This run uses the ASAP7 PDK with modified .lib files. The gates' delay, capacitance and power values were changed, so the results differ from those of the original ASAP7. The other PDK files (.lef, .gds, wire RC) are unchanged.

### src/rtl/lsb_mem_ctrl_pkg.sv
// Shared encodings for the LSB memory-side responder: access sizes, IO region select, FSM states.
package lsb_mem_ctrl_pkg;

  localparam int ROB_WIDTH_BIT = 4;

  localparam logic [1:0] MEM_SIZE_B = 2'd0;
  localparam logic [1:0] MEM_SIZE_H = 2'd1;
  localparam logic [1:0] MEM_SIZE_W = 2'd2;

  localparam logic [1:0] IO_SEL_DEF = 2'b11;

  typedef enum logic [1:0] {
    ST_IDLE    = 2'd0,
    ST_IO_WAIT = 2'd1,
    ST_LOAD    = 2'd2,
    ST_STORE   = 2'd3
  } state_e;

  // Reserved size code 3 is handled as a word access.
  function automatic logic [2:0] byte_count(input logic [1:0] size);
    case (size)
      MEM_SIZE_B: byte_count = 3'd1;
      MEM_SIZE_H: byte_count = 3'd2;
      default:    byte_count = 3'd4;
    endcase
  endfunction

endpackage

### src/rtl/lsb_mem_ctrl_if.sv
// Request/response handshake between the load/store buffer (master) and the memory controller (slave).
interface lsb_mem_ctrl_if
  import lsb_mem_ctrl_pkg::*;
#(
  parameter int ROB_W = ROB_WIDTH_BIT
) ();

  logic             req_valid;
  logic             req_ready;
  logic             req_we;
  logic [1:0]       req_size;
  logic             req_signed;
  logic [31:0]      req_addr;
  logic [31:0]      req_wdata;
  logic [ROB_W-1:0] req_rob;
  logic             resp_valid;
  logic [31:0]      resp_data;
  logic [ROB_W-1:0] resp_rob;

  modport master (
    output req_valid, req_we, req_size, req_signed, req_addr, req_wdata, req_rob,
    input  req_ready, resp_valid, resp_data, resp_rob
  );

  modport slave (
    input  req_valid, req_we, req_size, req_signed, req_addr, req_wdata, req_rob,
    output req_ready, resp_valid, resp_data, resp_rob
  );

endinterface

### src/rtl/lsb_load_ext.sv
// Sign/zero extension of assembled load data; shared with any future direct-IO load path.
module lsb_load_ext
  import lsb_mem_ctrl_pkg::*;
(
  input  logic [31:0] raw_i,
  input  logic [1:0]  size_i,
  input  logic        signed_i,
  output logic [31:0] ext_o
);

  // Extend from bit 7 or bit 15 depending on access size.
  always_comb begin
    ext_o = raw_i;
    case (size_i)
      MEM_SIZE_B: ext_o = {{24{signed_i & raw_i[7]}}, raw_i[7:0]};
      MEM_SIZE_H: ext_o = {{16{signed_i & raw_i[15]}}, raw_i[15:0]};
      default:    ext_o = raw_i;
    endcase
  end

endmodule

### src/rtl/lsb_mem_ctrl.sv
// Memory-side responder for the LSB: performs one load/store at a time as little-endian
// byte-serial accesses on the 8-bit RAM/IO port and returns one response per request.
module lsb_mem_ctrl
  import lsb_mem_ctrl_pkg::*;
#(
  parameter int         ROB_W  = ROB_WIDTH_BIT,
  parameter logic [1:0] IO_SEL = IO_SEL_DEF
) (
  input  logic                 clk_in,
  input  logic                 rst_n_in,
  input  logic                 rdy_in,
  input  logic                 flush_in,
  lsb_mem_ctrl_if.slave        lsb,
  input  logic [7:0]           mem_din,
  output logic [7:0]           mem_dout,
  output logic [31:0]          mem_a,
  output logic                 mem_wr,
  input  logic                 io_buffer_full
);

  state_e           state_q;
  logic [2:0]       cnt_q;
  logic [31:0]      addr_q, wdata_q, data_q;
  logic [1:0]       size_q;
  logic             signed_q;
  logic [ROB_W-1:0] rob_q;
  logic             wr_q, resp_valid_q;
  logic [31:0]      resp_data_q, mem_a_q;
  logic [ROB_W-1:0] resp_rob_q;
  logic [7:0]       mem_dout_q;
  logic             paused_q;
  logic [7:0]       din_q;

  logic [2:0]  n_s;
  logic        accept_s;
  logic [7:0]  din_s, wbyte_s;
  logic [31:0] raw_s, ext_s, next_a_s;

  assign n_s      = byte_count(size_q);
  assign accept_s = lsb.req_valid && lsb.req_ready;
  assign next_a_s = addr_q + {29'd0, cnt_q};
  // The RAM keeps reading the held address during a pause, so the byte that was valid
  // when the pause began is snapshotted and consumed on the first resumed edge.
  assign din_s    = paused_q ? din_q : mem_din;

  // Store byte for the next write slot.
  always_comb begin
    wbyte_s = wdata_q[7:0];
    case (cnt_q[1:0])
      2'd0:    wbyte_s = wdata_q[7:0];
      2'd1:    wbyte_s = wdata_q[15:8];
      2'd2:    wbyte_s = wdata_q[23:16];
      default: wbyte_s = wdata_q[31:24];
    endcase
  end

  // Load data with this cycle's incoming byte merged into its lane.
  always_comb begin
    raw_s = data_q;
    case (cnt_q)
      3'd2:    raw_s[7:0]   = din_s;
      3'd3:    raw_s[15:8]  = din_s;
      3'd4:    raw_s[23:16] = din_s;
      3'd5:    raw_s[31:24] = din_s;
      default: raw_s = data_q;
    endcase
  end

  lsb_load_ext u_ext (
    .raw_i    (raw_s),
    .size_i   (size_q),
    .signed_i (signed_q),
    .ext_o    (ext_s)
  );

  // Controller FSM with registered bus and response outputs.
  always_ff @(posedge clk_in or negedge rst_n_in) begin
    if (!rst_n_in) begin
      state_q      <= ST_IDLE;
      cnt_q        <= 3'd0;
      addr_q       <= 32'd0;
      wdata_q      <= 32'd0;
      data_q       <= 32'd0;
      size_q       <= 2'd0;
      signed_q     <= 1'b0;
      rob_q        <= '0;
      wr_q         <= 1'b0;
      resp_valid_q <= 1'b0;
      resp_data_q  <= 32'd0;
      resp_rob_q   <= '0;
      mem_a_q      <= 32'd0;
      mem_dout_q   <= 8'd0;
      paused_q     <= 1'b0;
      din_q        <= 8'd0;
    end else if (!rdy_in) begin
      if (!paused_q) begin
        din_q    <= mem_din;
        paused_q <= 1'b1;
      end
    end else begin
      paused_q     <= 1'b0;
      resp_valid_q <= 1'b0;
      case (state_q)
        ST_IDLE: begin
          wr_q <= 1'b0;
          if (accept_s) begin
            addr_q   <= lsb.req_addr;
            wdata_q  <= lsb.req_wdata;
            size_q   <= lsb.req_size;
            signed_q <= lsb.req_signed;
            rob_q    <= lsb.req_rob;
            data_q   <= 32'd0;
            mem_a_q  <= lsb.req_addr;
            cnt_q    <= 3'd1;
            if (lsb.req_we && (lsb.req_addr[17:16] == IO_SEL) && io_buffer_full) begin
              state_q <= ST_IO_WAIT;
            end else if (lsb.req_we) begin
              state_q    <= ST_STORE;
              wr_q       <= 1'b1;
              mem_dout_q <= lsb.req_wdata[7:0];
            end else begin
              state_q <= ST_LOAD;
            end
          end
        end
        ST_IO_WAIT: begin
          if (!io_buffer_full) begin
            state_q    <= ST_STORE;
            wr_q       <= 1'b1;
            mem_a_q    <= addr_q;
            mem_dout_q <= wdata_q[7:0];
            cnt_q      <= 3'd1;
          end
        end
        ST_STORE: begin
          if (cnt_q == n_s) begin
            state_q      <= ST_IDLE;
            wr_q         <= 1'b0;
            resp_valid_q <= 1'b1;
            resp_data_q  <= 32'd0;
            resp_rob_q   <= rob_q;
          end else begin
            mem_a_q    <= next_a_s;
            mem_dout_q <= wbyte_s;
            cnt_q      <= cnt_q + 3'd1;
          end
        end
        ST_LOAD: begin
          if (flush_in) begin
            state_q <= ST_IDLE;
          end else begin
            data_q <= raw_s;
            cnt_q  <= cnt_q + 3'd1;
            if (cnt_q < n_s) begin
              mem_a_q <= next_a_s;
            end
            if (cnt_q == n_s + 3'd1) begin
              state_q      <= ST_IDLE;
              resp_valid_q <= 1'b1;
              resp_data_q  <= ext_s;
              resp_rob_q   <= rob_q;
            end
          end
        end
        default: begin
          state_q <= ST_IDLE;
          wr_q    <= 1'b0;
        end
      endcase
    end
  end

  assign lsb.req_ready  = (state_q == ST_IDLE) && rdy_in && !flush_in;
  assign lsb.resp_valid = resp_valid_q && rdy_in;
  assign lsb.resp_data  = resp_data_q;
  assign lsb.resp_rob   = resp_rob_q;
  assign mem_wr         = wr_q && rdy_in;
  assign mem_a          = mem_a_q;
  assign mem_dout       = mem_dout_q;

endmodule

### src/flat_wrapper.sv
// flat-port wrapper written by rule: the top's interface ports become plain ports
module lsb_mem_ctrl_flat import lsb_mem_ctrl_pkg::*;
#(
  parameter int         ROB_W  = ROB_WIDTH_BIT,
  parameter logic [1:0] IO_SEL = IO_SEL_DEF
)
  (clk_in, rst_n_in, rdy_in, flush_in, mem_din, mem_dout, mem_a, mem_wr, io_buffer_full, lsb_req_valid, lsb_req_we, lsb_req_size, lsb_req_signed, lsb_req_addr, lsb_req_wdata, lsb_req_rob, lsb_req_ready, lsb_resp_valid, lsb_resp_data, lsb_resp_rob);
  lsb_mem_ctrl_if #(.ROB_W(ROB_W)) lsb_i ();
  input  logic clk_in;
  input  logic rst_n_in;
  input  logic rdy_in;
  input  logic flush_in;
  input  logic [7:0] mem_din;
  output logic [7:0] mem_dout;
  output logic [31:0] mem_a;
  output logic mem_wr;
  input  logic io_buffer_full;
  input wire logic [$bits(lsb_i.req_valid)-1:0] lsb_req_valid;
  input wire logic [$bits(lsb_i.req_we)-1:0] lsb_req_we;
  input wire logic [$bits(lsb_i.req_size)-1:0] lsb_req_size;
  input wire logic [$bits(lsb_i.req_signed)-1:0] lsb_req_signed;
  input wire logic [$bits(lsb_i.req_addr)-1:0] lsb_req_addr;
  input wire logic [$bits(lsb_i.req_wdata)-1:0] lsb_req_wdata;
  input wire logic [$bits(lsb_i.req_rob)-1:0] lsb_req_rob;
  output wire logic [$bits(lsb_i.req_ready)-1:0] lsb_req_ready;
  output wire logic [$bits(lsb_i.resp_valid)-1:0] lsb_resp_valid;
  output wire logic [$bits(lsb_i.resp_data)-1:0] lsb_resp_data;
  output wire logic [$bits(lsb_i.resp_rob)-1:0] lsb_resp_rob;
  assign lsb_i.req_valid = lsb_req_valid;
  assign lsb_i.req_we = lsb_req_we;
  assign lsb_i.req_size = lsb_req_size;
  assign lsb_i.req_signed = lsb_req_signed;
  assign lsb_i.req_addr = lsb_req_addr;
  assign lsb_i.req_wdata = lsb_req_wdata;
  assign lsb_i.req_rob = lsb_req_rob;
  assign lsb_req_ready = lsb_i.req_ready;
  assign lsb_resp_valid = lsb_i.resp_valid;
  assign lsb_resp_data = lsb_i.resp_data;
  assign lsb_resp_rob = lsb_i.resp_rob;
  lsb_mem_ctrl #(.ROB_W(ROB_W), .IO_SEL(IO_SEL)) u_core (.clk_in(clk_in), .rst_n_in(rst_n_in), .rdy_in(rdy_in), .flush_in(flush_in), .lsb(lsb_i), .mem_din(mem_din), .mem_dout(mem_dout), .mem_a(mem_a), .mem_wr(mem_wr), .io_buffer_full(io_buffer_full));
endmodule
### config.mk
export PLATFORM = asap7
export DESIGN_NAME = lsb_mem_ctrl_flat
export DESIGN_NICKNAME = d
export VERILOG_FILES = /design/src/rtl/lsb_mem_ctrl_pkg.sv /design/src/rtl/lsb_mem_ctrl_if.sv /design/src/rtl/lsb_load_ext.sv /design/src/rtl/lsb_mem_ctrl.sv /design/src/flat_wrapper.sv
export SDC_FILE = /design/constraint.sdc
export NUM_CORES = 1
export LEC_CHECK = 0
export BUFFER_PORTS_ARGS = -buffer_cell BUFx4_ASAP7_75t_R
export CAP_MARGIN = 20
export CORE_UTILIZATION = 40
export CORNER = TC
export CTS_BUF_LIST = BUFx8_ASAP7_75t_R
export CTS_CLUSTER_SIZE = 30
export DETAILED_ROUTE_END_ITERATION = 10
export MAX_ROUTING_LAYER = M5
export PLACE_DENSITY = 0.62
export SETUP_SLACK_MARGIN = 50.0
export SYNTH_ARGS = -nofsm -noshare
export SYNTH_HDL_FRONTEND = slang
export SYNTH_SLANG_ARGS = --single-unit
export TC_NLDM_LIB_FILES = /design/modified/asap7sc7p5t_AO_RVT_TT_nldm_211120.lib /design/modified/asap7sc7p5t_INVBUF_RVT_TT_nldm_220122.lib /design/modified/asap7sc7p5t_OA_RVT_TT_nldm_211120.lib /design/modified/asap7sc7p5t_SIMPLE_RVT_TT_nldm_211120.lib /design/modified/asap7sc7p5t_SEQ_RVT_TT_nldm_220123.lib
### constraint.sdc
# times in ps, capacitances in fF
create_clock -name clk_in -period 510 [get_ports clk_in]
set_clock_uncertainty 5 [all_clocks]
set_input_delay 102 -clock clk_in [delete_from_list [all_inputs] [get_ports clk_in]]
set_output_delay 102 -clock clk_in [all_outputs]
set_load 0.5 [all_outputs]
### asap7_excerpts/config.mk
# Excerpt of asap7/config.mk
# A value set with ?= is a default, which the design's own settings replace.
export DONT_USE_CELLS          = *x1p*_ASAP7* *xp*_ASAP7*
export DONT_USE_CELLS          += SDF* ICG*
export IO_PLACER_H             ?= M4
export IO_PLACER_V             ?= M5
export MIN_ROUTING_LAYER       ?= M2
export MIN_CLK_ROUTING_LAYER   ?= M4
export MAX_ROUTING_LAYER       ?= M7
### asap7_excerpts/tech.lef
# Excerpt of asap7/lef/asap7_tech_1x_201209.lef
LAYER M1
  TYPE ROUTING ;
  DIRECTION VERTICAL ;
  PITCH 0.036 ;
  WIDTH 0.018 ;
END M1
LAYER M2
  TYPE ROUTING ;
  DIRECTION HORIZONTAL ;
  WIDTH 0.018 ;
  PITCH 0.045 0.036 ;
END M2
LAYER M3
  TYPE ROUTING ;
  DIRECTION VERTICAL ;
  PITCH 0.036 ;
  WIDTH 0.018 ;
END M3
LAYER M4
  TYPE ROUTING ;
  DIRECTION HORIZONTAL ;
  PITCH 0.048 ;
  WIDTH 0.024 ;
END M4
LAYER M5
  TYPE ROUTING ;
  DIRECTION VERTICAL ;
  PITCH 0.048 ;
  WIDTH 0.024 ;
END M5
LAYER M6
  TYPE ROUTING ;
  DIRECTION HORIZONTAL ;
  PITCH 0.064 ;
  WIDTH 0.032 ;
END M6
LAYER M7
  TYPE ROUTING ;
  DIRECTION VERTICAL ;
  PITCH 0.064 ;
  WIDTH 0.032 ;
  TYPE ROUTING ;
  DIRECTION VERTICAL ;
END M7
# Excerpt of asap7/lef/asap7sc7p5t_28_R_1x_220121a.lef
SITE asap7sc7p5t
  CLASS CORE ;
  SIZE 0.054 BY 0.270 ;
END asap7sc7p5t
### asap7_excerpts/setRC.tcl
# Excerpt of asap7/setRC.tcl
# Resistance in kohm and capacitance in fF, per um of wire. Final timing uses extracted values instead.
set_layer_rc -layer M2 -resistance 4.62311E-02 -capacitance 1.84542E-01
set_layer_rc -layer M3 -resistance 3.63251E-02 -capacitance 1.53955E-01
set_layer_rc -layer M4 -resistance 2.03083E-02 -capacitance 1.89434E-01
set_layer_rc -layer M5 -resistance 1.93005E-02 -capacitance 1.71593E-01
set_layer_rc -layer M6 -resistance 1.18619E-02 -capacitance 1.76146E-01
set_layer_rc -layer M7 -resistance 1.25311E-02 -capacitance 1.47030E-01
set_wire_rc -signal -resistance 3.23151E-02 -capacitance 1.73323E-01
set_wire_rc -clock -resistance 5.13971E-02 -capacitance 1.44549E-01
### asap7_excerpts/modified/cells.lib
/* modified .lib (not the original values) */
/* An excerpt, not the whole library; the values are the modified ones that the flow read. It holds,
   for a selection of cell families, the type with the most instances after synthesis (run 1). It
   also covers part of the worst setup path after layout (run 1). Some of that path's arcs have
   their delay table, with only the index points near the path's slews and loads. Of an arc's
   conditions, only those that set its delay on the path are kept. Further tables are examples, with
   their first few index points only. All files have the units and conditions of the first.
   Everything else is left out. */
/* /design/modified/asap7sc7p5t_AO_RVT_TT_nldm_211120.lib (modified) */
library (asap7sc7p5t_AO_RVT_TT_nldm_211120) {
  delay_model : table_lookup;
  capacitive_load_unit (1,ff);
  leakage_power_unit : "1pW";
  time_unit : "1ps";
  voltage_unit : "1V";
  nom_voltage : 0.7;
  lu_table_template (delay_template_7x7_x1) {
    variable_1 : input_net_transition;
    variable_2 : total_output_net_capacitance;
  }
  power_lut_template (power_template_7x7_x1) {
    variable_1 : input_transition_time;
    variable_2 : total_output_net_capacitance;
  }
  cell (AO21x1_ASAP7_75t_R) {
    area : 0.08748;
    leakage_power () {
      value : 89.7864;
    }
    pin (Y) {
      direction : output;
      function : "(A1 * A2) + (B)";
      internal_power () {
        related_pin : "B";
        when : "(!A1 * !A2)";
        rise_power (power_template_7x7_x1) {
          index_1 ("5, 10, 20");
          index_2 ("0.72, 1.44");
          values ( \
            "0.0980398, 0.101972", \
            "0.0940046, 0.0977149", \
            "0.0900509, 0.0931779" \
          );
        }
      }
    }
    pin (A1) {
      direction : input;
      capacitance : 0.722832;
    }
    pin (A2) {
      direction : input;
      capacitance : 0.741026;
    }
    pin (B) {
      direction : input;
      capacitance : 0.741958;
    }
  }
  cell (AOI22x1_ASAP7_75t_R) {
    area : 0.1458;
    pin (Y) {
      direction : output;
      function : "(!A1 * !B1) + (!A1 * !B2) + (!A2 * !B1) + (!A2 * !B2)";
      timing () {
        related_pin : "B1";
        timing_sense : negative_unate;
        timing_type : combinational;
        when : "(!A1 * A2 * B2)";
        cell_rise (delay_template_7x7_x1) {
          index_1 ("10, 20");
          index_2 ("0.72, 1.44");
          values ( \
            "14.3843, 17.3112", \
            "17.1108, 20.1091" \
          );
        }
      }
    }
    pin (A1) {
      direction : input;
      capacitance : 1.39263;
    }
    pin (A2) {
      direction : input;
      capacitance : 1.56711;
    }
    pin (B1) {
      direction : input;
      capacitance : 1.27069;
    }
    pin (B2) {
      direction : input;
      capacitance : 1.45776;
    }
  }
}
/* /design/modified/asap7sc7p5t_INVBUF_RVT_TT_nldm_220122.lib (modified) */
library (asap7sc7p5t_INVBUF_RVT_TT_nldm_211120) {
  lu_table_template (delay_template_7x7_x1) {
    variable_1 : input_net_transition;
    variable_2 : total_output_net_capacitance;
  }
  cell (BUFx2_ASAP7_75t_R) {
    area : 0.0729;
    leakage_power () {
      value : 118.691;
    }
    pin (Y) {
      direction : output;
      function : "A";
      timing () {
        related_pin : "A";
        timing_sense : positive_unate;
        timing_type : combinational;
        cell_rise (delay_template_7x7_x1) {
          index_1 ("5, 10, 20");
          index_2 ("1.44, 2.88, 5.76");
          values ( \
            "17.3105, 20.6996, 26.8069", \
            "19.1276, 22.4455, 28.6647", \
            "22.4298, 25.7702, 31.8505" \
          );
        }
      }
    }
    pin (A) {
      direction : input;
      capacitance : 0.699905;
    }
  }
  cell (INVx1_ASAP7_75t_R) {
    area : 0.04374;
    leakage_power () {
      value : 50.1356;
    }
    pin (Y) {
      direction : output;
      function : "!A";
      timing () {
        related_pin : "A";
        timing_sense : negative_unate;
        timing_type : combinational;
        cell_rise (delay_template_7x7_x1) {
          index_1 ("5, 10");
          index_2 ("0.72, 1.44, 2.88");
          values ( \
            "8.84115, 12.5968, 19.9366", \
            "11.1352, 14.8684, 22.1605" \
          );
        }
      }
    }
    pin (A) {
      direction : input;
      capacitance : 0.905095;
    }
  }
}
/* /design/modified/asap7sc7p5t_OA_RVT_TT_nldm_211120.lib (modified) */
library (asap7sc7p5t_OA_RVT_TT_nldm_211120) {
  lu_table_template (delay_template_7x7_x1) {
    variable_1 : input_net_transition;
    variable_2 : total_output_net_capacitance;
  }
  cell (OA21x2_ASAP7_75t_R) {
    area : 0.10206;
    leakage_power () {
      value : 186.713;
    }
    pin (Y) {
      direction : output;
      function : "(A1 * B) + (A2 * B)";
      timing () {
        related_pin : "B";
        timing_sense : positive_unate;
        timing_type : combinational;
        when : "(A1 * !A2)";
        cell_fall (delay_template_7x7_x1) {
          index_1 ("20, 40");
          index_2 ("1.44, 2.88");
          values ( \
            "36.1382, 40.9737", \
            "45.9991, 51.0185" \
          );
        }
      }
    }
    pin (A1) {
      direction : input;
      capacitance : 0.643433;
    }
    pin (A2) {
      direction : input;
      capacitance : 0.678474;
    }
    pin (B) {
      direction : input;
      capacitance : 0.664279;
    }
  }
}
/* /design/modified/asap7sc7p5t_SIMPLE_RVT_TT_nldm_211120.lib (modified) */
library (asap7sc7p5t_SIMPLE_RVT_TT_nldm_211120) {
  lu_table_template (delay_template_7x7_x1) {
    variable_1 : input_net_transition;
    variable_2 : total_output_net_capacitance;
  }
  power_lut_template (power_template_7x7_x1) {
    variable_1 : input_transition_time;
    variable_2 : total_output_net_capacitance;
  }
  cell (AND4x1_ASAP7_75t_R) {
    area : 0.10206;
    leakage_power () {
      value : 88.4427;
    }
    pin (Y) {
      direction : output;
      function : "(A * B * C * D)";
      timing () {
        related_pin : "A";
        timing_sense : positive_unate;
        timing_type : combinational;
        cell_rise (delay_template_7x7_x1) {
          index_1 ("5, 10");
          index_2 ("0.72, 1.44");
          values ( \
            "37.7752, 43.6919", \
            "39.3942, 45.3616" \
          );
        }
      }
    }
    pin (A) {
      direction : input;
      capacitance : 0.790845;
    }
    pin (B) {
      direction : input;
      capacitance : 0.734853;
    }
    pin (C) {
      direction : input;
      capacitance : 0.730574;
    }
    pin (D) {
      direction : input;
      capacitance : 0.755146;
    }
  }
  cell (FAx1_ASAP7_75t_R) {
    area : 0.20412;
    leakage_power () {
      value : 163.386;
    }
    pin (CON) {
      direction : output;
      function : "(!A * !B) + (!A * !CI) + (!B * !CI)";
      timing () {
        related_pin : "A";
        timing_sense : negative_unate;
        timing_type : combinational;
        cell_rise (delay_template_7x7_x1) {
          index_1 ("5, 10");
          index_2 ("0.72, 1.44");
          values ( \
            "19.0407, 24.6262", \
            "20.6267, 26.2656" \
          );
        }
      }
    }
    pin (SN) {
      direction : output;
      function : "(A * B * !CI) + (A * !B * CI) + (!A * B * CI) + (!A * !B * !CI)";
    }
    pin (A) {
      direction : input;
      capacitance : 2.50294;
    }
    pin (B) {
      direction : input;
      capacitance : 2.73549;
    }
    pin (CI) {
      direction : input;
      capacitance : 2.04741;
    }
  }
  cell (NAND2x1_ASAP7_75t_R) {
    area : 0.08748;
    leakage_power () {
      value : 110.395;
    }
    pin (Y) {
      direction : output;
      function : "(!A) + (!B)";
      timing () {
        related_pin : "A";
        timing_sense : negative_unate;
        timing_type : combinational;
        cell_rise (delay_template_7x7_x1) {
          index_1 ("5, 10, 20");
          index_2 ("0.72, 1.44");
          values ( \
            "12.0374, 15.4759", \
            "14.0273, 17.5786", \
            "18.2708, 21.7552" \
          );
        }
      }
    }
    pin (A) {
      direction : input;
      capacitance : 1.48527;
    }
    pin (B) {
      direction : input;
      capacitance : 1.4855;
    }
  }
  cell (NOR2x1_ASAP7_75t_R) {
    area : 0.08748;
    leakage_power () {
      value : 91.0897;
    }
    pin (Y) {
      direction : output;
      function : "(!A * !B)";
      timing () {
        related_pin : "A";
        timing_sense : negative_unate;
        timing_type : combinational;
        cell_rise (delay_template_7x7_x1) {
          index_1 ("5, 10");
          index_2 ("0.72, 1.44");
          values ( \
            "10.1608, 13.2324", \
            "11.8069, 14.9027" \
          );
        }
      }
      internal_power () {
        related_pin : "B";
        rise_power (power_template_7x7_x1) {
          index_1 ("5, 10, 20");
          index_2 ("0.72, 1.44, 2.88");
          values ( \
            "0.278259, 0.283712, 0.287631", \
            "0.269437, 0.277828, 0.280156", \
            "0.26338, 0.267851, 0.272819" \
          );
        }
      }
    }
    pin (A) {
      direction : input;
      capacitance : 1.17159;
    }
    pin (B) {
      direction : input;
      capacitance : 1.1901;
    }
  }
  cell (OR3x1_ASAP7_75t_R) {
    area : 0.08748;
    leakage_power () {
      value : 81.9928;
    }
    pin (Y) {
      direction : output;
      function : "(A) + (B) + (C)";
    }
    pin (A) {
      direction : input;
      capacitance : 0.573764;
    }
    pin (B) {
      direction : input;
      capacitance : 0.53647;
    }
    pin (C) {
      direction : input;
      capacitance : 0.536748;
    }
  }
  cell (OR4x1_ASAP7_75t_R) {
    area : 0.10206;
    pin (Y) {
      direction : output;
      function : "(A) + (B) + (C) + (D)";
      timing () {
        related_pin : "B";
        timing_sense : positive_unate;
        timing_type : combinational;
        cell_fall (delay_template_7x7_x1) {
          index_1 ("20, 40, 80");
          index_2 ("0.72, 1.44");
          values ( \
            "65.6885, 72.8073", \
            "73.8096, 80.9044", \
            "86.4323, 93.908" \
          );
        }
      }
      timing () {
        related_pin : "C";
        timing_sense : positive_unate;
        timing_type : combinational;
        cell_fall (delay_template_7x7_x1) {
          index_1 ("40, 80, 160");
          index_2 ("1.44, 2.88");
          values ( \
            "82.2059, 93.7177", \
            "93.0289, 104.99", \
            "108.941, 121.435" \
          );
        }
      }
    }
    pin (A) {
      direction : input;
      capacitance : 0.57829;
    }
    pin (B) {
      direction : input;
      capacitance : 0.535299;
    }
    pin (C) {
      direction : input;
      capacitance : 0.531344;
    }
    pin (D) {
      direction : input;
      capacitance : 0.550215;
    }
  }
  cell (OR5x1_ASAP7_75t_R) {
    area : 0.11664;
    pin (Y) {
      direction : output;
      function : "(A) + (B) + (C) + (D) + (E)";
      timing () {
        related_pin : "D";
        timing_sense : positive_unate;
        timing_type : combinational;
        cell_fall (delay_template_7x7_x1) {
          index_1 ("20, 40");
          index_2 ("1.44, 2.88");
          values ( \
            "91.6521, 104.39", \
            "97.8864, 110.587" \
          );
        }
      }
    }
    pin (A) {
      direction : input;
      capacitance : 0.501161;
    }
    pin (B) {
      direction : input;
      capacitance : 0.455577;
    }
    pin (C) {
      direction : input;
      capacitance : 0.453966;
    }
    pin (D) {
      direction : input;
      capacitance : 0.454577;
    }
    pin (E) {
      direction : input;
      capacitance : 0.490766;
    }
  }
  cell (TIEHIx1_ASAP7_75t_R) {
    area : 0.04374;
    leakage_power () {
      value : 0.596246;
    }
    pin (H) {
      direction : output;
      function : "1";
    }
  }
  cell (XNOR2x2_ASAP7_75t_R) {
    area : 0.16038;
    leakage_power () {
      value : 158.48;
    }
    pin (Y) {
      direction : output;
      function : "(A * B) + (!A * !B)";
      timing () {
        related_pin : "A";
        timing_sense : positive_unate;
        timing_type : combinational;
        when : "B";
        cell_rise (delay_template_7x7_x1) {
          index_1 ("5, 10, 20");
          index_2 ("1.44, 2.88, 5.76");
          values ( \
            "37.7615, 44.1343, 55.0785", \
            "39.7525, 46.1245, 57.0708", \
            "43.6292, 49.9801, 60.8856" \
          );
        }
      }
    }
    pin (A) {
      direction : input;
      capacitance : 1.31308;
    }
    pin (B) {
      direction : input;
      capacitance : 1.26947;
    }
  }
}
/* /design/modified/asap7sc7p5t_SEQ_RVT_TT_nldm_220123.lib (modified) */
library (asap7sc7p5t_SEQ_RVT_TT_nldm_220123) {
  lu_table_template (delay_template_7x7) {
    variable_1 : input_net_transition;
    variable_2 : total_output_net_capacitance;
  }
  power_lut_template (passive_power_template_7x1) {
    variable_1 : input_transition_time;
  }
  cell (DFFASRHQNx1_ASAP7_75t_R) {
    area : 0.37908;
    leakage_power () {
      value : 219.302;
    }
    pin (QN) {
      direction : output;
      function : "IQN";
      timing () {
        related_pin : "CLK";
        timing_sense : non_unate;
        timing_type : rising_edge;
        cell_fall (delay_template_7x7) {
          index_1 ("20, 40");
          index_2 ("1.44, 2.88, 5.76");
          values ( \
            "69.5386, 79.5368, 94.3115", \
            "75.7701, 85.7713, 100.55" \
          );
        }
      }
    }
    pin (CLK) {
      direction : input;
      capacitance : 0.606398;
      internal_power () {
        when : "(!D * !RESETN * !SETN * !QN)";
        rise_power (passive_power_template_7x1) {
          index_1 ("5, 10");
          values ( \
            "0.283035, 0.279954" \
          );
        }
      }
    }
    pin (D) {
      direction : input;
      capacitance : 0.735799;
    }
    pin (RESETN) {
      direction : input;
      capacitance : 0.969125;
    }
    pin (SETN) {
      direction : input;
      capacitance : 1.41408;
    }
    ff (IQN,IQNN) {
      clear : "!SETN";
      clocked_on : "CLK";
      next_state : "!D";
      preset : "!RESETN";
    }
  }
}
# results with the modified .lib
# Cells and area after synthesis (run 1), for the excerpt's cell types
# synth_cells_by_type
lib_cell	count	total_area_um2
DFFASRHQNx1	195	73.921
AO21x1	144	12.597
INVx1	138	6.036
NOR2x1	125	10.935
NAND2x1	97	8.486
BUFx2	86	6.269
OA21x2	65	6.634
AOI22x1	25	3.645
OR3x1	20	1.750
AND4x1	18	1.837
OR4x1	12	1.225
OR5x1	6	0.700
XNOR2x2	3	0.481
FAx1	1	0.204
TIEHIx1	1	0.044
other types (21)	205	24.976
total	1141	159.738

# Slew, load and delay along the final worst setup path (run 1)
# With extracted wires. A load is pins plus wire; the timer also models wire resistance, so a delay can differ from the table's value at that load.
# layout_launch
path_type	register to register
launch_clk_at_ps	73.6
# layout_arcs
lib_cell	arc	edges	input_wire_delay_ps	input_transition_ps	load_cap_fF	cell_delay_ps
DFFASRHQNx1	CLK->QN	rise->fall	0.0	24.1	1.56	71.6
OR5x1	D->Y	fall->fall	0.1	31.5	1.73	97.8
OR5x1	A->Y	fall->fall	0.2	42.0	2.25	94.3
OR4x1	C->Y	fall->fall	0.3	49.0	2.11	89.9
OR4x1	B->Y	fall->fall	0.3	43.4	0.76	75.2
OA21x2	B->Y	fall->fall	0.1	26.6	1.34	39.0
AOI22x1	B1->Y	fall->rise	0.1	17.8	0.86	17.1
# layout_capture
arrival_ps	559.6
required_time_ps	555.3
slack_ps	-4.3

# results with the modified .lib
==> flow_summary.yaml, run 1 <==
outcome:
  status: "finished, violations left"
  violations: "setup timing"
power_and_ir_drop:
  power_frac_clock: 0.114
  p_seq_frac: 0.339
  comb_power_share: 0.546
  switching_share: 0.413
  p_leak_uw: 0.135
  power_density_mw_per_mm2: 14300
  p_int_uw: 1710
  switchingPower_uw: 1200
  vdd_ir_drop_max_uv: 3880
drt:
  dr_total_vias: 12097
  wl_per_cell_um: 2.27
  drc: 0
  ant_nets: 0
  routed_wl_mm: 3.89
  vias_per_cell: 7.07
  drtIter0Drc: 279
  dr.pass1.iters: 4
global_routing:
  grt_pass1_wl_mm: 5.94
  grt_use_m2: 0.232
  grt_pass1_vias: 10966
  grt.total_usage: 0.126
  grt.overflow.total: 0
  top_usage_layer: "M2"
  grt_max_degree: 143
  use_m3: 0.191
  use_m4: 0.0267
timing:
  max_freq_ghz: 1.94
  setup_slack_ps: -4.30
  finalMaxSlewViolations: 0
  setup_violations: 1
  layout_min_cycle_time_ps: 514
  fin_hold_ws_ps: 24.4
  worstMarginPinSlew_ps: 191
  hold_violations: 0
  slew_headroom: 0.402
  rsz0062_at_grt: "true"
  finalCritPeriodShare: 1.01
logic_synthesis:
  netlist_area_sq_um: 160
  syn-instance-count: 1141
  syn_avg_cell_area_sq_um: 0.140
  ys_ff_latch: 195
  synth_warnings: 1
  synth.distinct_cells: 36
  seq_area_frac_synth: 0.463
placed_design:
  finalWeightedCongestion: 0.615
  place_hpwl_mm: 2.72
  dp_cells: 1631
  placed_area_sq_um: 190
  portBuffers: 164
  dpl_worst_slack_ps: -16.2
worst_hold_path:
  hold_class: "input port to asynchronous set/reset pin"
clocking:
  cts-htree-levels: 4
  cts_sinks: 195
  cts_buffer_depth: 2
  postCtsHoldBufs: 0
  cts_buffers: 17
  tritoncts: "done"
  clkTransAtPathRegs_ps: 24
  clock_tree.root_cell: "BUFx8"
  clock_latency_ps: 74
worst_setup_path:
  worst_ep_required_time_ps: 555
  r2r-start: "u_core.addr_q[9]$_DFFE_PN0P_"
  crit_type: "flip-flop to flip-flop"
  endpoint_kind: "flip-flop"
  crit_path_start_kind: "flip-flop"
  max_stage_delay_ps: 98
  rrSetupSlack_ps: -4
  slowest_stage: "OR5x1"
  worstPathArrival_ps: 560
  crit_chain: "OR5x1, OR5x1, OR4x1, OR4x1, OA21x2, AOI22x1"
  path_max_fanout: 2
  reg2reg_depth: 6
  reg2reg_to: "u_core.mem_a[28]$_DFFE_PN0P_"
run:
  max_cap_viol_count: 0
floorplan:
  dieArea_sq_um: 483
  rows: 73
  start_util: 0.407
  dieWidth_um: 22.0
  fp.coreArea_sq_um: 393
  io_pins: 165
  die-height_um: 22.0
finish:
  final_core_util: 0.519
  nets: 1640
  drive_above_1_share: 0.338
  diodes: 0
  syn_to_final_growth_pct: 27.7
  design_area_sq_um: 204
  layout.cells.non_filler: 1712
  fillers: 2113
## how the worst max path moves through the flow
| stage | from | end | cells after the start |
|---|---|---|---|
| floorplan | u_core.addr_q[6]$_DFFE_PN0P_ | u_core.mem_a[28]$_DFFE_PN0P_ | 7 |
| global placement | u_core.addr_q[6]$_DFFE_PN0P_ | u_core.mem_a[28]$_DFFE_PN0P_ | 6 |
| detailed placement | u_core.addr_q[6]$_DFFE_PN0P_ | u_core.mem_a[28]$_DFFE_PN0P_ | 6 |
| CTS | u_core.addr_q[6]$_DFFE_PN0P_ | u_core.mem_a[28]$_DFFE_PN0P_ | 6 |
| global route | u_core.addr_q[9]$_DFFE_PN0P_ | u_core.mem_a[28]$_DFFE_PN0P_ | 6 |
| finish | u_core.addr_q[9]$_DFFE_PN0P_ | u_core.mem_a[28]$_DFFE_PN0P_ | 6 |
## what timing repair did
item	4_1_cts	5_1_grt
hold endpoints to repair	0	0
resized for setup	32	64
gates cloned	4	7
setup buffers	27	10
endpoints found under the setup margin	85	79
pin swaps	34	33
## state kept, by name, summed over array words and instances, names as in the netlist
signal	cells
u_core.state_q	2
u_core.lsb.resp_data	32
u_core.wdata_q	32
u_core.paused_q	1
u_core.rob_q	4
u_core.mem_dout	8
u_core.resp_valid_q	1
u_core.cnt_q	3
u_core.addr_q	32
u_core.size_q	2
u_core.data_q	32
u_core.mem_a	32
u_core.din_q	8
u_core.lsb.resp_rob	4
u_core.wr_q	1
u_core.signed_q	1
## cell usage in the layout, fill, tap and decap left out, types with 3 or more instances in the layout
cell type,instances
AO32x1,18
INVx1,139
AOI211x1,3
BUFx3,86
NAND2x1,69
BUFx12f,10
NOR2x1,121
OR4x1,11
BUFx6f,13
AO21x1,144
AO222x2,16
AND4x1,16
BUFx4,167
TIEHIx1,195
OR5x1,6
OA211x2,46
INVx4,3
AND2x2,17
INVx3,5
OAI22x1,17
DFFASRHQNx1,195
OR3x1,18
AOI22x1,25
OR2x2,16
AO221x1,13
NAND2x2,28
OAI21x1,4
OA21x2,65
AOI21x1,21
AND3x1,13
NOR2x2,4
BUFx8,19
INVx2,5
NOR3x1,3
XNOR2x2,3
## routing by layer
layer  vias up  wire, um
M7           -         0
M6           0         0
M5           0       110
M4         115       339
M3         673      1930
M2        6765      1510
M1        4544         -
## per-stage QoR
step	TNS (ps)	power [uW]
2_1_floorplan	-130	2080
3_3_place_gp	-17.4	2430
3_5_place_dp	-17.7	2440
4_1_cts	-8.29	2850
5_1_grt	-13.3	3020
6_report	-4.30	2910
## synth_stat cells
master         n  area share
AOI21x1       21       0.015
XOR2x2         1      0.0010
INVx2          1     0.00037
FAx1           1      0.0013
AOI211x1       3      0.0033
OR3x1         20       0.011
OA21x2        65       0.042
OR2x2         18      0.0099
AOI22x1       25       0.023
NAND2x1       97       0.053
OA222x2        1      0.0011
OR4x1         12      0.0077
AO221x1       15       0.014
BUFx2         86       0.039
OR5x1          6      0.0044
XNOR2x2        3      0.0030
AOI221x1       2      0.0026
AND4x1        18       0.012
AND2x2        18      0.0099
AO32x1        18       0.013
AND3x1        13      0.0071
DFFASRHQNx1  195        0.46
OAI22x1       17       0.016
OR4x2          1     0.00073
NOR3x1         4      0.0040
NAND3x1        2      0.0020
AO222x2       16       0.018
NOR2x1       125       0.068
AO21x1       144       0.079
BUFx3          2      0.0011
TIEHIx1        1     0.00027
OA211x2       46       0.034
AO22x1         1     0.00082
OAI21x1        4      0.0029
MAJx2          1     0.00082
INVx1        138       0.038
## power by group through the flow
stage / Clock (uW) / Combinational, uW / Sequential, uW
2_1_floorplan: 0 / 1080 / 996
3_3_place_gp: 0 / 1440 / 990
3_5_place_dp: 0 / 1450 / 990
4_1_cts: 339 / 1530 / 976
5_1_grt: 352 / 1660 / 1000
6_report: 333 / 1590 / 989
## layout make-up
type,instances,area [sq um],share of cell area
multi-input cells,718,75.6,0.370
flip-flops and latches,195,73.9,0.362
repair buffers,287,31.5,0.155
tie cells,195,8.53,0.0418
inverters,139,6.12,0.0300
well taps,146,4.26,0.0209
clock buffers,17,2.97,0.0146
clock inverters,15,1.11,0.00543
## worst max-delay path: cells and delay by family, from the launching register on
kind	cells	cell delay [ps]
AND/OR/NAND/NOR	4	357
flip-flops	1	72
AO/OA/AOI/OAI	2	56
## cell families (layout without fill, tap and decap cells)
| family | Yosys count | in the layout | synth area share |
|---|---|---|---|
| buffers and inverters | 227 | 458 | 0.0785 |
| and+or+nand+nor | 334 | 334 | 0.190 |
| DFF | 195 | 195 | 0.463 |
| xor gates and xnor gates | 4 | 4 | 0.00402 |
| AOI/OAI and AO/OA | 378 | 378 | 0.263 |
| other | 1 | 195 | 0.000274 |
| adders and majority gates | 2 | 2 | 0.00210 |
Note: power is estimated with default switching activity, not from simulation.
==> inputs of run 2 (changes only) <==
BUFFER_PORTS_ARGS = default   (was -buffer_cell BUFx4_ASAP7_75t_R)
DONT_BUFFER_PORTS = 1   (was default)
PLACE_DENSITY = 0.58   (was 0.62)
# results with the modified .lib
==> flow_summary.yaml, run 2 (same netlist as run 1, synthesis figures left out) <==
outcome:
  status: "finished, final reports clean"
worst_setup_path:
  reg2reg_depth: 6
  r2r-start: "u_core.addr_q[10]$_DFFE_PN0P_"
  rrSetupSlack_ps: 3
  worstPathArrival_ps: 552
  path_max_fanout: 2
  worst_ep_required_time_ps: 555
  crit_type: "flip-flop to flip-flop"
  reg2reg_to: "u_core.mem_a[28]$_DFFE_PN0P_"
  endpoint_kind: "flip-flop"
  crit_path_start_kind: "flip-flop"
drt:
  drtIter0Drc: 260
  ant_nets: 0
  drc: 0
  wl_per_cell_um: 2.61
  vias_per_cell: 7.49
  routed_wl_mm: 4.04
  dr.pass1.iters: 4
  dr_total_vias: 11606
floorplan:
  start_util: 0.407
  io_pins: 165
  rows: 73
  fp.coreArea_sq_um: 393
  dieArea_sq_um: 483
  die-height_um: 22.0
  dieWidth_um: 22.0
placed_design:
  finalWeightedCongestion: 0.635
  portBuffers: 0
  dpl_worst_slack_ps: -11.3
  place_hpwl_mm: 2.68
clocking:
  tritoncts: "done"
  clkTransAtPathRegs_ps: 23
  cts-htree-levels: 4
  clock_tree.root_cell: "BUFx8"
  cts_buffers: 17
  cts_sinks: 195
  cts_buffer_depth: 2
  clock_latency_ps: 75
timing:
  hold_violations: 0
  worstMarginPinSlew_ps: 276
  slew_headroom: 0.136
  setup_tns_ps: 0
  max_freq_ghz: 1.97
  rsz0062_at_grt: "true"
  finalCritPeriodShare: 0.994
  setup_slack_ps: 2.96
  layout_min_cycle_time_ps: 507
  finalMaxSlewViolations: 0
  setup_violations: 0
global_routing:
  grt.overflow.total: 0
  grt.total_usage: 0.126
  grt_pass1_wl_mm: 5.83
  grt_pass1_vias: 10215
  grt_max_degree: 171
power_and_ir_drop:
  power_frac_clock: 0.123
  power_density_mw_per_mm2: 14700
  vdd_ir_drop_max_uv: 3630
  p_seq_frac: 0.363
  total_power_uw: 2760
  switching_share: 0.430
  switchingPower_uw: 1190
  comb_power_share: 0.514
  p_int_uw: 1570
  p_leak_uw: 0.116
finish:
  multi_input_area_sq_um: 76.0
  final_cell_mix: "DFFASRHQNx1, TIEHIx1, AO21x1"
  final_core_util: 0.477
  regArea_sq_um: 73.9
  drive_above_1_share: 0.266
  diodes: 0
  nets: 1478
  syn_to_final_growth_pct: 17.2
  fillers: 2059
worst_hold_path:
  hold_class: "input port to asynchronous set/reset pin"
run:
  max_cap_viol_count: 0
[run 2: worst max path at each step]
stage / start / endpoint / slack, ps / cells after the start
floorplan: u_core.addr_q[6]$_DFFE_PN0P_ / u_core.mem_a[28]$_DFFE_PN0P_ / -61 / 7
global placement: u_core.addr_q[6]$_DFFE_PN0P_ / u_core.mem_a[28]$_DFFE_PN0P_ / -12 / 6
detailed placement: u_core.addr_q[6]$_DFFE_PN0P_ / u_core.mem_a[28]$_DFFE_PN0P_ / -11 / 6
CTS: u_core.addr_q[6]$_DFFE_PN0P_ / u_core.mem_a[28]$_DFFE_PN0P_ / -3 / 6
global route: u_core.addr_q[6]$_DFFE_PN0P_ / u_core.mem_a[28]$_DFFE_PN0P_ / -5 / 6
finish: u_core.addr_q[10]$_DFFE_PN0P_ / u_core.mem_a[28]$_DFFE_PN0P_ / 3 / 6
[run 2: area by class of cell]
cell class                 count  area share
clock buffer                  18      0.0168
sequential                   195       0.395
tap                          146      0.0227
timing repair buffer         125      0.0756
multi-input combinational    718       0.406
inverter                     139      0.0332
tie                          195      0.0456
clock inverter                14     0.00553
[run 2: repair_timing]
action                                 4_1_cts  5_1_grt
resized for setup                           41       59
hold buffers                                 1        4
pin swaps                                   38       44
gates cloned                                 1        7
setup endpoints to repair                   87      105
endpoints found under the hold margin       26       11
setup buffers                               21       20
[run 2: power groups by stage]
stage	registers, uW	clock network, uW	logic, uW
after detailed placement	994	0	1280
final	1000	339	1420
after CTS	990	344	1330
after global routing	1010	356	1480
after floorplan	996	0	1080
after global placement	995	0	1280
[run 2: stage by stage]
step	area [sq um]	hold WS (ps)	std cells
3_3_place_gp	173	62.4	1463
6_report	187	14.6	1550
4_1_cts	181	4.95	1518
3_5_place_dp	173	62.4	1463
2_1_floorplan	169	60.0	1335
5_1_grt	187	9.66	1550
[run 2: worst max-delay path, cell delays in order (launching register included)]
cell         delay, ps
DFFASRHQNx1         71
OR5x1               96
OR5x1               93
OR4x1               88
OR4x1               74
OA21x2              39
AOI22x1             17
[run 2: metal layers]
| layer | up-vias | wire length, um | share of wire | track usage |
|---|---|---|---|---|
| M1 | 4219 | - | - | - |
| M2 | 6572 | 1480 | 0.37 | 0.220 |
| M3 | 692 | 1960 | 0.48 | 0.188 |
| M4 | 123 | 424 | 0.10 | 0.0346 |
| M5 | 0 | 183 | 0.045 | 0.0326 |
| M6 | 0 | 0 | 0 | - |
| M7 | - | 0 | 0 | - |
==> inputs of run 3 (changes only) <==
CORE_UTILIZATION = 50   (was 40)
PLACE_DENSITY = 0.67   (was 0.58)
clock period = 620 ps   (was 510 ps; I/O delays follow)
# results with the modified .lib
==> flow_summary.yaml, run 3 (same netlist as run 1, synthesis figures left out) <==
outcome:
  status: "finished, violations left"
  violations: "slew limit"
floorplan:
  start_util: 0.511
  fp.coreArea_sq_um: 313
  rows: 65
  dieArea_sq_um: 395
  die-height_um: 19.9
  dieWidth_um: 19.9
  io_pins: 165
global_routing:
  grt_pass1_wl_mm: 5.31
  grt_pass1_vias: 9821
  grt.overflow.total: 0
  grt.total_usage: 0.139
  grt_max_degree: 196
finish:
  diodes: 0
  nets: 1389
  layout.cells.non_filler: 1443
  design_area_sq_um: 174
  final_cell_mix: "DFFASRHQNx1, TIEHIx1, AO21x1"
  drive_above_1_share: 0.181
  syn_to_final_growth_pct: 8.82
placed_design:
  place_hpwl_mm: 2.45
  dp_cells: 1410
  finalWeightedCongestion: 0.609
  placed_area_sq_um: 169
  portBuffers: 0
drt:
  dr.pass1.iters: 4
  vias_per_cell: 7.60
  wl_per_cell_um: 2.42
  ant_nets: 0
  dr_total_vias: 10963
  routed_wl_mm: 3.49
  drtIter0Drc: 284
  drc: 0
clocking:
  cts_resized: 0
  tritoncts: "done"
  cts-htree-levels: 4
  cts_buffer_depth: 2
  clkTransAtPathRegs_ps: 23
  cts_setup_buffers: 0
  postCtsHoldBufs: 0
  cts_sinks: 195
  cts_buffers: 17
  clock_latency_ps: 74
  clock_tree.root_cell: "BUFx8"
timing:
  slew_headroom: -0.0407
  fin_hold_ws_ps: 16.9
  layout_min_cycle_time_ps: 558
  setup_tns_ps: 0
  finalCritPeriodShare: 0.899
  hold_violations: 0
  rsz0062_at_grt: "false"
  worstMarginPinSlew_ps: 333
  setup_violations: 0
  finalMaxSlewViolations: 22
  max_freq_ghz: 1.79
run:
  max_cap_viol_count: 0
power_and_ir_drop:
  power_density_mw_per_mm2: 12000
  vdd_ir_drop_max_uv: 3540
  p_leak_uw: 0.0958
worst_setup_path:
  path_max_fanout: 6
  worstPathArrival_ps: 603
  startpoint: "u_core.addr_q[7]$_DFFE_PN0P_"
  crit_type: "flip-flop to flip-flop"
  crit_path_start_kind: "flip-flop"
  worst_ep_required_time_ps: 665
  r2r-start: "u_core.addr_q[7]$_DFFE_PN0P_"
  endpoint_kind: "flip-flop"
worst_hold_path:
  hold_class: "input port to asynchronous set/reset pin"
## run 3: cell types whose count changed in the layout (fill, tap and decap cells not counted), sizes merged
cell and change:
INV -3, OA211 +1, BUF -89
## run 3: stage by stage
stage                util  total power [uW]  setup slack [ps]
floorplan               -              1710              48.6
global placement    0.540              1800              67.2
detailed placement  0.540              1800              66.4
CTS                 0.554              2080              63.3
global route        0.556              2150              54.1
finish              0.556              2080              62.4
## run 3: final timing paths
check | slack, ps | cells past startpoint | end
hold reg to reg | 62 | 1 | u_core.mem_a[23]$_DFFE_PN0P_
setup reg to reg | 62 | 6 | u_core.mem_a[28]$_DFFE_PN0P_
hold / removal | 17 | 0 | u_core.wdata_q[19]$_DFFE_PN0P_
min in group clk_in | 44 | 1 | u_core.wdata_q[25]$_DFFE_PN0P_
max in group asynchronous | 462 | 1 | u_core.addr_q[14]$_DFFE_PN0P_
setup / recovery | 62 | 6 | u_core.mem_a[28]$_DFFE_PN0P_
## run 3: cell type report
| type | instances | area (sq um) |
|---|---|---|
| Tap cell | 130 | 3.79 |
| Multi-Input combinational cell | 719 | 73.5 |
| Sequential cell | 195 | 73.9 |
| Tie cell | 195 | 8.53 |
| Inverter | 139 | 6.09 |
| Fill cell | 1667 | 139 |
| Clock buffer | 19 | 3.32 |
| Clock inverter | 11 | 0.933 |
| Timing Repair Buffer | 35 | 3.76 |
## run 3: metal layers
| layer | up-vias | GRT usage | wire length (um) | part of all wire |
|---|---|---|---|---|
| M6 | 0 | - | 0 | 0 |
| M3 | 696 | 0.200 | 1600 | 0.46 |
| M4 | 117 | 0.0391 | 417 | 0.12 |
| M7 | - | - | 0 | 0 |
| M2 | 6107 | 0.248 | 1280 | 0.37 |
| M1 | 4043 | - | - | - |
| M5 | 0 | 0.0392 | 192 | 0.055 |
## run 3: report_power, final
part	internal, uW	total [uW]	switching, uW
clock	113	281	168
sequential	636	833	197
combinational	444	968	523
total	1190	2080	888
## run 3: critical path: stages, from the launching register on
cell	delay, ps
DFFASRHQNx1	90
OR5x1	108
OR5x1	115
OR4x1	88
OR4x1	72
OA21x2	39
AOI22x1	17
